## config.mk

```make
export PLATFORM = ihp-sg13g2
export DESIGN_NAME = systolic_drain_flat
export DESIGN_NICKNAME = d
export VERILOG_FILES = /design/src/rtl/systolic_pkg.sv /design/src/rtl/systolic_drain_if.sv /design/src/rtl/drain_index_counter.sv /design/src/rtl/systolic_drain.sv /design/src/flat_wrapper.sv
export SDC_FILE = /design/constraint.sdc
export NUM_CORES = 1
export LEC_CHECK = 0
export BUFFER_PORTS_ARGS = -buffer_cell sg13g2_buf_2
export CAP_MARGIN = 40
export CORE_AREA = 18 18 264 267
export DETAILED_ROUTE_END_ITERATION = 12
export DIE_AREA = 0 0 282 285
export GPL_TIMING_DRIVEN = 1
export PLACE_DENSITY = 0.67
export SLEW_MARGIN = 10
export SYNTH_ARGS = -nofsm -noshare
export SYNTH_HDL_FRONTEND = slang
export SYNTH_SLANG_ARGS = --single-unit
```

## constraint.sdc

```tcl
create_clock -name clk -period 1 [get_ports clk]
set_input_delay 0 -clock clk [delete_from_list [all_inputs] [get_ports clk]]
set_output_delay 0 -clock clk [all_outputs]
set_load 0.05 [all_outputs]
```

## src/rtl/systolic_pkg.sv

```systemverilog
// Shared types and helpers for the systolic array and its result drain.
package systolic_pkg;

    typedef enum logic [2:0] {
        IDLE    = 3'd0,
        WAIT    = 3'd1,
        CAPTURE = 3'd2,
        STREAM  = 3'd3,
        DONE    = 3'd4
    } drain_state_t;

    // Cycles from start until the last partial product has settled.
    function automatic int default_lat(input int arow, input int acol, input int bcol);
        return arow + acol + bcol - 1;
    endfunction

    // Index width with a floor of one bit so degenerate 1-wide dimensions still get a port.
    function automatic int idx_w(input int n);
        return (n > 1) ? $clog2(n) : 1;
    endfunction

    // Clamp a sign-extended value into the signed n-bit range; result stays sign-extended.
    function automatic longint sat_to_n(input longint v, input int n);
        longint hi;
        longint lo;
        hi = (longint'(1) <<< (n - 1)) - 64'sd1;
        lo = -(longint'(1) <<< (n - 1));
        if (v > hi) return hi;
        if (v < lo) return lo;
        return v;
    endfunction

endpackage

```

## src/rtl/systolic_drain_if.sv

```systemverilog
// Valid/ready element stream leaving the drain: data plus its row/col coordinates.
interface systolic_drain_if
    import systolic_pkg::*;
#(
    parameter int N    = 16,
    parameter int AROW = 3,
    parameter int BCOL = 3
);
    localparam int RW = idx_w(AROW);
    localparam int CW = idx_w(BCOL);

    logic [2*N-1:0] out_data;
    logic [RW-1:0]  out_row;
    logic [CW-1:0]  out_col;
    logic           out_valid;
    logic           out_ready;
    logic           out_last;

    modport master (output out_data, out_row, out_col, out_valid, out_last,
                    input  out_ready);
    modport slave  (input  out_data, out_row, out_col, out_valid, out_last,
                    output out_ready);
endinterface

```

## src/rtl/drain_index_counter.sv

```systemverilog
// Row-major row/col walker with wrap; last flags the final coordinate of the tile.
module drain_index_counter
    import systolic_pkg::*;
#(
    parameter int ROWS = 3,
    parameter int COLS = 3,
    localparam int RW  = idx_w(ROWS),
    localparam int CW  = idx_w(COLS)
) (
    input  logic          clk,
    input  logic          rst,
    input  logic          clr,
    input  logic          en,
    output logic [RW-1:0] row,
    output logic [CW-1:0] col,
    output logic          last
);
    logic [RW-1:0] row_q, row_d;
    logic [CW-1:0] col_q, col_d;
    logic          row_end, col_end;

    assign row_end = (row_q == RW'(ROWS - 1));
    assign col_end = (col_q == CW'(COLS - 1));

    always_comb begin
        row_d = row_q;
        col_d = col_q;
        if (clr) begin
            row_d = '0;
            col_d = '0;
        end else if (en) begin
            if (col_end) begin
                col_d = '0;
                row_d = row_end ? '0 : row_q + RW'(1);
            end else begin
                col_d = col_q + CW'(1);
            end
        end
    end

    always_ff @(posedge clk) begin
        if (rst) begin
            row_q <= '0;
            col_q <= '0;
        end else begin
            row_q <= row_d;
            col_q <= col_d;
        end
    end

    assign row  = row_q;
    assign col  = col_q;
    assign last = row_end && col_end;

endmodule

```

## src/rtl/systolic_drain.sv

```systemverilog
// Waits out the array latency, snapshots the accumulators and streams them row-major.
// Optional SAT_OUT_EN: shift right by SAT_SHIFT and saturate each element to signed N bits.
module systolic_drain
    import systolic_pkg::*;
#(
    parameter int N    = 16,
    parameter int AROW = 3,
    parameter int BCOL = 3,
    parameter int ACOL = 3,
    parameter int LAT  = default_lat(AROW, ACOL, BCOL)
`ifdef SAT_OUT_EN
    , parameter int SAT_SHIFT = 0
`endif
) (
    input  logic                               clk,
    input  logic                               rst,
    input  logic                               start,
    input  logic [AROW-1:0][BCOL-1:0][2*N-1:0] sys_array,
    systolic_drain_if.master                   out_if,
    output logic                               busy,
    output logic                               done,
    output logic                               array_clr
);
    localparam int DW = 2 * N;
    localparam int RW = idx_w(AROW);
    localparam int CW = idx_w(BCOL);
    localparam int WW = idx_w(LAT);

    drain_state_t                     state_q, state_d;
    logic [WW-1:0]                    wait_cnt_q, wait_cnt_d;
    logic [AROW-1:0][BCOL-1:0][DW-1:0] snap_q, snap_d;
    logic                             array_clr_q, array_clr_d;

    logic [RW-1:0] row;
    logic [CW-1:0] col;
    logic          last;
    logic          hs;
    logic [DW-1:0] elem;

    assign hs = out_if.out_valid && out_if.out_ready;

    drain_index_counter #(
        .ROWS (AROW),
        .COLS (BCOL)
    ) u_idx (
        .clk  (clk),
        .rst  (rst),
        .clr  (state_q == CAPTURE),
        .en   (hs),
        .row  (row),
        .col  (col),
        .last (last)
    );

    always_comb begin
        state_d     = state_q;
        wait_cnt_d  = wait_cnt_q;
        snap_d      = snap_q;
        array_clr_d = 1'b0;
        case (state_q)
            IDLE: begin
                if (start) begin
                    state_d    = WAIT;
                    wait_cnt_d = '0;
                end
            end
            WAIT: begin
                if (wait_cnt_q == WW'(LAT - 1)) state_d = CAPTURE;
                else                            wait_cnt_d = wait_cnt_q + WW'(1);
            end
            CAPTURE: begin
                snap_d      = sys_array;
                array_clr_d = 1'b1;
                state_d     = STREAM;
            end
            STREAM: begin
                if (hs && last) state_d = DONE;
            end
            DONE:    state_d = IDLE;
            default: state_d = IDLE;
        endcase
    end

    always_ff @(posedge clk) begin
        if (rst) begin
            state_q     <= IDLE;
            wait_cnt_q  <= '0;
            snap_q      <= '0;
            array_clr_q <= 1'b0;
        end else begin
            state_q     <= state_d;
            wait_cnt_q  <= wait_cnt_d;
            snap_q      <= snap_d;
            array_clr_q <= array_clr_d;
        end
    end

    // Read side is a pure mux of the frozen snapshot, so stalls cannot disturb the element.
    assign elem = snap_q[row][col];

`ifdef SAT_OUT_EN
    assign out_if.out_data = DW'(sat_to_n(longint'($signed(elem)) >>> SAT_SHIFT, N));
`else
    assign out_if.out_data = elem;
`endif

    assign out_if.out_row   = row;
    assign out_if.out_col   = col;
    assign out_if.out_valid = (state_q == STREAM);
    assign out_if.out_last  = (state_q == STREAM) && last;

    assign busy      = (state_q != IDLE);
    assign done      = (state_q == DONE);
    assign array_clr = array_clr_q;

endmodule

```

## src/flat_wrapper.sv

```systemverilog
// flat-port wrapper written by rule: the top's interface ports become plain ports
module systolic_drain_flat import systolic_pkg::*;
#(
    parameter int N    = 16,
    parameter int AROW = 3,
    parameter int BCOL = 3,
    parameter int ACOL = 3,
    parameter int LAT  = default_lat(AROW, ACOL, BCOL)

)
  (clk, rst, start, sys_array, busy, done, array_clr, out_if_out_data, out_if_out_row, out_if_out_col, out_if_out_valid, out_if_out_last, out_if_out_ready);
  systolic_drain_if #(.N(N), .AROW(AROW), .BCOL(BCOL)) out_if_i ();
  input  logic clk;
  input  logic rst;
  input  logic start;
  input  logic [AROW-1:0][BCOL-1:0][2*N-1:0] sys_array;
  output logic busy;
  output logic done;
  output logic array_clr;
  output wire logic [$bits(out_if_i.out_data)-1:0] out_if_out_data;
  output wire logic [$bits(out_if_i.out_row)-1:0] out_if_out_row;
  output wire logic [$bits(out_if_i.out_col)-1:0] out_if_out_col;
  output wire logic [$bits(out_if_i.out_valid)-1:0] out_if_out_valid;
  output wire logic [$bits(out_if_i.out_last)-1:0] out_if_out_last;
  input wire logic [$bits(out_if_i.out_ready)-1:0] out_if_out_ready;
  assign out_if_out_data = out_if_i.out_data;
  assign out_if_out_row = out_if_i.out_row;
  assign out_if_out_col = out_if_i.out_col;
  assign out_if_out_valid = out_if_i.out_valid;
  assign out_if_out_last = out_if_i.out_last;
  assign out_if_i.out_ready = out_if_out_ready;
  systolic_drain #(.N(N), .AROW(AROW), .BCOL(BCOL), .ACOL(ACOL), .LAT(LAT)) u_core (.clk(clk), .rst(rst), .start(start), .sys_array(sys_array), .out_if(out_if_i), .busy(busy), .done(done), .array_clr(array_clr));
endmodule
```

==> results of run 1 <==
critical path, cell delays in order (launching register included):
cell and delay [ns]:
dfrbpq_2 0.20, buf_8 0.09, buf_16 0.07, buf_16 0.07, buf_16 0.07, buf_8 0.07, mux2_1 0.14, a22oi_1 0.12
o21ai_1 0.18, buf_4 0.19
repair_timing:
item	4_1_cts	5_1_grt
resized for setup	426	164
hold buffers	290	0
setup endpoints to repair	301	338
pin swaps	84	98
endpoints found under the hold margin	294	0
setup buffers	60	34
cell type report:
class | count | area [sq um] | area share [%]
Tie cell | 299 | 2170 | 4.66
Multi-Input combinational cell | 921 | 9620 | 20.6
Clock buffer | 50 | 2070 | 4.45
Inverter | 300 | 1640 | 3.53
Sequential cell | 299 | 14700 | 31.5
Timing Repair Buffer | 945 | 16400 | 35.3
sequential cells by signal, summed over array words and instances, names as in the netlist:
| name | flops |
|---|---|
| u_core.u_idx.row | 2 |
| u_core.snap_q | 288 |
| u_core.wait_cnt_q | 3 |
| u_core.u_idx.col | 2 |
| u_core.array_clr | 1 |
| u_core.state_q | 3 |
path summary, 6_finish.rpt:
check,end,slack (ns),cells past startpoint
worst min register to register,u_core.snap_q[80]$_SDFFE_PP0P_,0.28,2
worst max register to register,u_core.snap_q[150]$_SDFFE_PP0P_,-0.21,8
worst max-delay path,out_if_out_data[27],-0.51,9
worst min-delay path,u_core.u_idx.row[1]$_SDFFE_PP0P_,0.05,4
cells by family (layout without fill, tap and decap cells):
group	Yosys count	count (layout)	synth area share, %
AOI/OAI and AO/OA	395	395	14.1
buffers and inverters	409	1295	11.7
DFF	299	299	54.6
muxes	114	114	7.70
other	1	299	0.0270
and+or+nand+nor	412	412	12.0
power breakdown:
part,internal [uW],total (uW),switching (uW)
clock,6600,10200,3610
combinational,2240,3710,1470
sequential,16800,17000,203
stage by stage:
stage / area [sq um] / std cells / utilization, %
6_report: 46600 / 2814 / 77.2
5_1_grt: 46600 / 2814 / 77.2
2_1_floorplan: 29300 / 1928 / -
4_1_cts: 45200 / 2800 / 74.8
3_3_place_gp: 34100 / 2400 / 56.5
3_5_place_dp: 34200 / 2402 / 56.6
routing by layer:
metal	routed length [um]	vias to the layer above	track usage, %
Metal5	54	-	0
Metal2	44800	7071	34.3
Metal4	8380	4	3.15
Metal1	-	7580	-
Metal3	33600	693	18.8
placed cells by master (no fill, tap or decap), types with 4 or more instances in the layout:
cell type	synthesis	final
buf_8	30	111
or2_1	8	7
a221oi_1	21	21
nand2_2	0	128
buf_4	6	34
o21ai_1	315	315
buf_1	18	61
and2_2	0	6
buf_16	2	157
dfrbpq_1	299	293
nor2_1	9	4
nand2_1	304	176
and2_1	27	21
nor2_2	1	6
inv_1	300	298
tiehi	1	299
nor2b_2	1	4
nor3_1	11	9
mux2_1	114	111
dfrbpq_2	0	6
a22oi_1	49	49
a21oi_1	10	9
dlygate4sd3_1	0	290
nand2b_1	19	15
nand3_1	17	17
nand2b_2	0	4
buf_2	53	342
==> impl_metrics.env, run 1 <==
export IMPL_clockBufferDepth=3
export IMPL_dieArea_sq_um=80400
export IMPL_fin_setup_tns_ns=-43.53
export IMPL_syn_inst=1630
export IMPL_ys_ff_latch=299
export IMPL_nWellTaps=0
export IMPL_critPathKind="reg2out"
export IMPL_crit_reg2reg_launch="u_core.state_q[0]$_SDFFE_PP0P_"
export IMPL_ys_seq_area_share_pct=54.6
export IMPL_cts_tree="built"
export IMPL_power_uw=30900
export IMPL_gr_total_overflow=0
export IMPL_track_usage_pct=13.5
export IMPL_fin_nets=3105
export IMPL_cts_root_buf="buf_8"
export IMPL_cp_end_kind="output port"
export IMPL_synth_most_common_cell="o21ai_1"
export IMPL_hold_worst_slack_ns=0.0514
export IMPL_drtIter0Drc=1203
export IMPL_worstSetupStartpoint="u_core.u_idx.row[0]$_SDFFE_PP0P_"
export IMPL_fmax_mhz=660
export IMPL_post_route_period_util_pct=151
export IMPL_worstPathRequired_ns=1.00
export IMPL_die_h_um=285
export IMPL_fin_skew_ns=0.0110
export IMPL_syn_to_final_growth_pct=73.6
export IMPL_p_leak_uw=1.43
export IMPL_num_io_pins=333
export IMPL_layout_setup_ws_ns=-0.515
export IMPL_drcViolationCount=0
export IMPL_netlist_area_sq_um=26800
export IMPL_drv_slew=0
export IMPL_finalHoldViolCount=0
export IMPL_cts_sinks=299
export IMPL_synth_area_leader_cell="dfrbpq_1"
export IMPL_power_density_nw_per_um2=664
export IMPL_ir_drop_mv=31.1
export IMPL_gp_congestion=0.543
export IMPL_vias_per_cell=5.45
export IMPL_synth_warnings=1
export IMPL_setup_viol=329
export IMPL_core_sq_um=60400
export IMPL_portBuffers=332
export IMPL_cp_max_fo=8
export IMPL_fillers=2174
export IMPL_start_kind="flip-flop"
export IMPL_clkTransAtPathRegs_ns=0.03
export IMPL_worstMarginPinSlew_ns=0.253
export IMPL_worstHoldStart="out_if_out_ready"
export IMPL_synthDistinctLibCells=29
export IMPL_drt_first_pass_iters=5
export IMPL_synth_ff_type="dfrbpq_1"
export IMPL_antenna_found_initial=0
export IMPL_rsz0062_at_grt="yes"
export IMPL_fanout_violations=0
export IMPL_insertion_delay_ns=0.31
export IMPL_die_w_um=282
export IMPL_synth_area_top_cells="dfrbpq_1 55%, o21ai_1 11%, nand2_1 8.2%"
export IMPL_hold_class="in2reg"
export IMPL_failed_checks="negative setup slack"
export IMPL_grt_pass1_vias=15700
export IMPL_outcome="finished with violations"
export IMPL_dp_final_hpwl_um=59000
export IMPL_maxSlewHeadroom_pct=89.9
export IMPL_antennaDiodeCount=0
export IMPL_synthTopCellsByCount="315 x o21ai_1, 304 x nand2_1, 300 x inv_1"
export IMPL_worstPathArrival_ns=1.51
export IMPL_grt_pass1_wl_um=123000
export IMPL_cts_buffers=47
export IMPL_cap_violations=0
export IMPL_place_ws_ns=-0.422
export IMPL_fin_crit_ns=1.51
export IMPL_avgSynthCellArea_sq_um=16.5
export IMPL_totalWireLength_um=86800
export IMPL_layout_drive_gt1_share_pct=28.7
export IMPL_fp_row_count=65
export IMPL_netlist_area_leader_share_pct=54.6
export IMPL_htree_levels=3
export IMPL_vias=15300
export IMPL_grt_max_degree=9
export IMPL_ant_nets=0
export IMPL_wire_per_inst_um=30.8
export IMPL_start_util_pct=44.5
Power figures use the tool's default switching activity.
==> inputs of run 2 (changes only) <==
--- a/config.mk
+++ b/config.mk
@@ -12,6 +12,7 @@
 export DIE_AREA = 0 0 282 285
 export GPL_TIMING_DRIVEN = 1
 export PLACE_DENSITY = 0.67
+export SETUP_SLACK_MARGIN = 0.2
 export SLEW_MARGIN = 10
 export SYNTH_ARGS = -nofsm -noshare
 export SYNTH_HDL_FRONTEND = slang
==> impl_metrics.env, run 2 (synthesis gave the netlist of run 1 again) <==
export IMPL_cp_max_fo=8
export IMPL_finalHoldViolCount=0
export IMPL_fin_nets=3116
export IMPL_clkTransAtPathRegs_ns=0.03
export IMPL_largest_register_ffs=288
export IMPL_drt_first_pass_iters=5
export IMPL_r2r_cells=6
export IMPL_grt_max_degree=9
export IMPL_dieArea_sq_um=80400
export IMPL_die_w_um=282
export IMPL_grt_pass1_vias=15700
export IMPL_hold_class="in2reg"
export IMPL_fin_crit_ns=1.61
export IMPL_grt_pass1_wl_um=122000
export IMPL_post_route_period_util_pct=161
export IMPL_ir_drop_mv=15.6
export IMPL_reg_largest_list="u_core.snap_q x288, u_core.state_q x3, u_core.wait_cnt_q x3"
export IMPL_die_h_um=285
export IMPL_cts_buffers=47
export IMPL_dp_final_hpwl_um=58800
export IMPL_placed_cells=2408
export IMPL_portBuffers=332
export IMPL_rsz0062_at_grt="yes"
export IMPL_fin_area_sq_um=45900
export IMPL_fin_skew_ns=0.0114
export IMPL_syn_to_final_growth_pct=71.0
export IMPL_antenna_found_initial=0
export IMPL_fanout_violations=0
export IMPL_fillers=2235
export IMPL_antennaDiodeCount=0
export IMPL_gr_total_overflow=0
export IMPL_wire_per_inst_um=30.7
export IMPL_gp_congestion=0.552
export IMPL_worstPathArrival_ns=1.61
export IMPL_setup_viol=311
export IMPL_fin_setup_tns_ns=-26.72
export IMPL_worstSetupStartpoint="u_core.u_idx.col[0]$_SDFFE_PP0P_"
export IMPL_layout_setup_ws_ns=-0.614
export IMPL_cts_sinks=299
export IMPL_regMostFlops="u_core.snap_q"
export IMPL_power_density_nw_per_um2=671
export IMPL_outcome="finished with violations"
export IMPL_start_util_pct=44.5
export IMPL_placed_area_sq_um=33900
export IMPL_mostFrequentLayoutCells="350 x buf_2, 315 x o21ai_1, 299 x tiehi"
export IMPL_worstPathRequired_ns=1.00
export IMPL_core_sq_um=60400
export IMPL_start_kind="flip-flop"
export IMPL_cp_end_kind="output port"
export IMPL_cp_endpoint="out_if_out_data[18]"
export IMPL_cts_root_buf="buf_8"
export IMPL_clockBufferDepth=3
export IMPL_vias_per_cell=5.51
export IMPL_final_common_cell="buf_2"
export IMPL_ant_nets=0
export IMPL_layout_drive_gt1_share_pct=26.4
export IMPL_crit_slowest_cell="a221oi_1"
export IMPL_worstReg2RegEnd="u_core.u_idx.row[1]$_SDFFE_PP0P_"
export IMPL_cts_tree="built"
export IMPL_fmax_mhz=620
export IMPL_fp_row_count=65
export IMPL_final_cell_count_no_fill=2825
export IMPL_cap_violations=0
export IMPL_critPathKind="reg2out"
export IMPL_vias=15600
export IMPL_crit_chain="buf_8 -> nor2b_2 -> buf_2 -> and2_1 -> buf_8 -> a221oi_1 -> buf_4 -> o21ai_1 -> buf_4"
export IMPL_nWellTaps=0
export IMPL_rrSetupSlack_ns=-0.21
export IMPL_num_io_pins=333
export IMPL_maxSlewHeadroom_pct=86.2
export IMPL_worstMarginPinSlew_ns=0.347
export IMPL_slowest_delay_ns=0.31
export IMPL_drcViolationCount=0
export IMPL_htree_levels=3
export IMPL_hold_worst_slack_ns=0.176
export IMPL_totalWireLength_um=86800
export IMPL_insertion_delay_ns=0.32
export IMPL_crit_reg2reg_launch="u_core.u_idx.col[1]$_SDFFE_PP0P_"
export IMPL_drtIter0Drc=1265
export IMPL_drv_slew=0
export IMPL_p_leak_uw=1.45
export IMPL_failed_checks="negative setup slack"
export IMPL_track_usage_pct=13.4
[run 2: cell count changes in the layout (fill, tap and decap cells not counted), moves of 2 or more]
cell,before,now
mux2_1,111,104
buf_1,61,70
a21oi_2,1,3
nor4_1,3,1
mux2_2,3,10
buf_4,34,38
buf_16,157,138
nand2_2,128,50
buf_8,111,119
nor4_2,0,2
nand2_1,176,254
buf_2,342,350
a21oi_1,9,7
[run 2: stage by stage]
stage               power [uW]  utilization [%]  worst slack, ns
floorplan                18200                -           -0.149
global placement         19000             56.1           -0.442
detailed placement       19100             56.1           -0.453
CTS                      30400             73.1           -0.614
global route             31500             76.0           -0.669
finish                   30800             76.0           -0.614
[run 2: worst min-delay path by stage]
| stage | to | start | slack (ns) | depth (start not counted) |
|---|---|---|---|---|
| 2_1_floorplan | u_core.snap_q[0]$_SDFFE_PP0P_ | sys_array[0] | 0.11 | 2 |
| 3_3_place_gp | u_core.wait_cnt_q[0]$_SDFFE_PP0P_ | rst | 0.17 | 2 |
| 3_5_place_dp | u_core.snap_q[280]$_SDFFE_PP0P_ | sys_array[280] | 0.18 | 3 |
| 4_1_cts | u_core.snap_q[31]$_SDFFE_PP0P_ | rst | 0.15 | 7 |
| 5_1_grt | u_core.snap_q[256]$_SDFFE_PP0P_ | rst | 0.17 | 6 |
| 6_report | u_core.snap_q[31]$_SDFFE_PP0P_ | rst | 0.18 | 7 |
[run 2: cell type report]
class                           count  area (sq um)  area share [%]
Tie cell                          299          2170            4.73
Sequential cell                   299         14700            31.9
Timing Repair Buffer              956         16000            34.8
Inverter                          300          1640            3.58
Multi-Input combinational cell    921          9390            20.5
Clock buffer                       50          2070            4.51
[run 2: power breakdown]
group / internal [uW] / switching [uW]
Sequential: 16800 / 187
Combinational: 2120 / 1420
Clock: 6600 / 3670
[run 2: routing by layer]
metal	GRT usage (%)	up-vias	share of wire, %	wire length [um]
Metal1	-	7592	-	-
Metal2	34.1	7228	51	44700
Metal3	19.3	745	40	34600
Metal4	2.21	4	8.7	7550
Metal5	0	-	0.0046	4
[run 2: worst max-delay path: cells and delay by family, from the launching register on]
| kind | cells | cell delay, ns |
|---|---|---|
| AOI/OAI and AO/OA | 2 | 0.36 |
| buffers and inverters | 5 | 0.56 |
| DFF | 1 | 0.20 |
| and+or+nand+nor | 2 | 0.17 |
[run 2: repair_timing]
action	CTS	global route
pin swaps	68	84
endpoints found under the hold margin	294	0
setup buffers	49	27
setup endpoints to repair	339	339
hold buffers	291	0
gates resized for setup	336	149
==> inputs of run 3 (changes only) <==
--- a/config.mk
+++ b/config.mk
@@ -5,6 +5,7 @@
 export SDC_FILE = /design/constraint.sdc
 export NUM_CORES = 1
 export LEC_CHECK = 0
+export ABC_CLOCK_PERIOD_IN_PS = 1000
 export BUFFER_PORTS_ARGS = -buffer_cell sg13g2_buf_2
 export CAP_MARGIN = 40
 export CORE_AREA = 18 18 264 267
@@ -13,6 +14,7 @@
 export GPL_TIMING_DRIVEN = 1
 export PLACE_DENSITY = 0.67
 export SETUP_SLACK_MARGIN = 0.2
+export SKIP_CTS_REPAIR_TIMING = 1
 export SLEW_MARGIN = 10
 export SYNTH_ARGS = -nofsm -noshare
 export SYNTH_HDL_FRONTEND = slang
==> constraint.sdc (replaced) <==
create_clock -name clk -period 1 [get_ports clk]
set_input_delay 0 -clock clk [delete_from_list [all_inputs] [get_ports clk]]
set_output_delay 0 -clock clk [all_outputs]
set_load 0.005 [all_outputs]
==> impl_metrics.env, run 3 (synthesis gave the netlist of run 1 again) <==
export IMPL_slowest_delay_ns=0.34
export IMPL_failed_checks="negative setup slack"
export IMPL_drt_first_pass_iters=5
export IMPL_fin_nets=3117
export IMPL_fanout_violations=0
export IMPL_gr_total_overflow=0
export IMPL_fp_row_count=65
export IMPL_gp_congestion=0.579
export IMPL_hold_depth=5
export IMPL_rsz0062_at_grt="yes"
export IMPL_crit_chain="buf_8 -> mux2_1 -> a221oi_1 -> buf_2 -> o21ai_1 -> buf_2"
export IMPL_hold_class="in2reg"
export IMPL_die_h_um=285
export IMPL_p_clk_share_pct=33.1
export IMPL_reg_largest_list="u_core.snap_q x288, u_core.state_q x3, u_core.wait_cnt_q x3"
export IMPL_busiest_layer="Metal2"
export IMPL_crit_family="compound AO/OA/AOI/OAI gates"
export IMPL_cts_sinks=299
export IMPL_die_w_um=282
export IMPL_p_int_uw=25600
export IMPL_nWellTaps=0
export IMPL_place_ws_ns=-0.360
export IMPL_worstPathRequired_ns=1.00
export IMPL_cap_violations=0
export IMPL_regMostFlops="u_core.snap_q"
export IMPL_dp_final_hpwl_um=59500
export IMPL_vias=15700
export IMPL_p_comb_share_pct=11.6
export IMPL_use_metal3_pct=18.4
export IMPL_crit_reg2reg_launch="u_core.state_q[2]$_SDFFE_PP0P_"
export IMPL_worstHoldStart="rst"
export IMPL_post_route_period_util_pct=162
export IMPL_grt_pass1_vias=13800
export IMPL_totalWireLength_um=87500
export IMPL_cp_end_kind="output port"
export IMPL_insertion_delay_ns=0.31
export IMPL_metal2_usage_pct=26.8
export IMPL_cts_tree="built"
export IMPL_htree_levels=3
export IMPL_grt_pass1_wl_um=102000
export IMPL_clockBufferDepth=3
export IMPL_worstReg2RegEnd="u_core.snap_q[106]$_SDFFE_PP0P_"
export IMPL_hold_worst_slack_ns=0.0442
export IMPL_ant_nets=0
export IMPL_cp_common_cell="buf_2"
export IMPL_fmax_mhz=616
export IMPL_core_sq_um=60400
export IMPL_layout_drive_gt1_share_pct=28.0
export IMPL_layout_setup_ws_ns=-0.623
export IMPL_swShare_pct=16.9
export IMPL_drcViolationCount=0
export IMPL_largest_register_ffs=288
export IMPL_finalHoldViolCount=0
export IMPL_p_leak_uw=1.45
export IMPL_grt_use_metal4_pct=0.713
export IMPL_antennaDiodeCount=0
export IMPL_fin_crit_ns=1.62
export IMPL_cts_buffers=47
export IMPL_grt_max_degree=9
export IMPL_drv_slew=0
export IMPL_fin_skew_ns=0.00823
export IMPL_switchingPower_uw=5190
export IMPL_power_uw=30800
export IMPL_dieArea_sq_um=80400
export IMPL_worstMarginPinSlew_ns=0.382
export IMPL_wire_per_inst_um=30.9
export IMPL_wl_metal2_um=45400
export IMPL_cts_root_buf="buf_8"
export IMPL_setup_viol=326
export IMPL_vias_per_cell=5.56
export IMPL_num_io_pins=333
export IMPL_mostFrequentLayoutCells="394 x buf_2, 315 x o21ai_1, 299 x inv_1, 299 x tiehi, 293 x dfrbpq_1"
export IMPL_track_usage_pct=11.3
export IMPL_r2r_cells=11
export IMPL_critPathKind="reg2out"
export IMPL_dr_wl_metal4_um=6960
export IMPL_portBuffers=332
export IMPL_maxSlewHeadroom_pct=84.7
export IMPL_ff_latch_area_sq_um=14700
export IMPL_worstPathArrival_ns=1.62
export IMPL_syn_to_final_growth_pct=70.8
export IMPL_dr_wl_metal3_um=35100
export IMPL_final_common_cell="buf_2"
export IMPL_rrSetupSlack_ns=-0.23
export IMPL_ir_drop_mv=13.0
export IMPL_multiInputGateArea_sq_um=9550
export IMPL_crit_slowest_cell="a221oi_1"
export IMPL_outcome="finished with violations"
export IMPL_path_buf_inv=3
export IMPL_drtIter0Drc=1276
export IMPL_fillers=2199
export IMPL_cp_max_fo=7
export IMPL_clkTransAtPathRegs_ns=0.03
export IMPL_start_util_pct=44.5
export IMPL_p_seq_share_pct=55.3
export IMPL_min_to="u_core.snap_q[150]$_SDFFE_PP0P_"
export IMPL_start_kind="flip-flop"
export IMPL_power_density_nw_per_um2=672
export IMPL_antenna_found_initial=0
==> run 3: changes by cell type in the layout (fill, tap and decap cells not counted), moves of 3 or more <==
cell     before  now
mux2_2       10    2
buf_8       119  106
mux2_1      104  112
buf_16      138  141
buf_2       350  394
buf_1        70   63
buf_4        38   13
nand2_1     254  208
nand2_2      50   96
==> run 3: area by class of cell <==
class	count	share of cell area, %
clock buffers	50	4.52
inverters	300	3.57
multi-input cells	921	20.8
flip-flops and latches	299	32.0
tie cells	299	4.73
repair buffers	957	34.4
==> run 3: power groups by stage <==
stage | clock network (uW) | registers (uW) | logic (uW)
after floorplan | 0 | 17100 | 889
after global placement | 0 | 17100 | 1770
after detailed placement | 0 | 17100 | 1800
after CTS | 10200 | 17000 | 1810
after global routing | 10600 | 17000 | 3780
final | 10200 | 17000 | 3570
==> run 3: worst min-delay path, stage by stage <==
cell,delay (ns)
buf_2,0.09
a21oi_2,0.06
buf_8,0.09
nand2_1,0.04
o21ai_1,0.04
==> run 3: worst max-delay path by stage <==
stage | from | endpoint | slack, ns | depth (start not counted)
2_1_floorplan | u_core.state_q[2]$_SDFFE_PP0P_ | u_core.snap_q[0]$_SDFFE_PP0P_ | 0.04 | 8
3_3_place_gp | u_core.u_idx.col[1]$_SDFFE_PP0P_ | out_if_out_data[24] | -0.36 | 7
3_5_place_dp | u_core.u_idx.col[1]$_SDFFE_PP0P_ | out_if_out_data[14] | -0.36 | 7
4_1_cts | u_core.u_idx.col[1]$_SDFFE_PP0P_ | out_if_out_data[14] | -0.71 | 7
5_1_grt | u_core.u_idx.col[1]$_SDFFE_PP0P_ | out_if_out_data[14] | -0.71 | 6
6_report | u_core.u_idx.col[1]$_SDFFE_PP0P_ | out_if_out_data[14] | -0.62 | 6
==> run 3: layer usage <==
metal	vias up	share of wire, %
Metal5	-	0.025
Metal4	10	8.0
Metal3	707	40
Metal2	7389	52
Metal1	7602	-
==> run 3: stage by stage <==
step	area (sq um)	util, %	setup TNS (ns)	instances
6_report	45900	76.0	-48.57	2826
5_1_grt	45900	76.0	-66.32	2826
4_1_cts	35700	59.1	-33.61	2450
3_5_place_dp	33600	55.7	-16.89	2400
3_3_place_gp	33600	55.6	-10.59	2397
2_1_floorplan	29200	-	0	1928
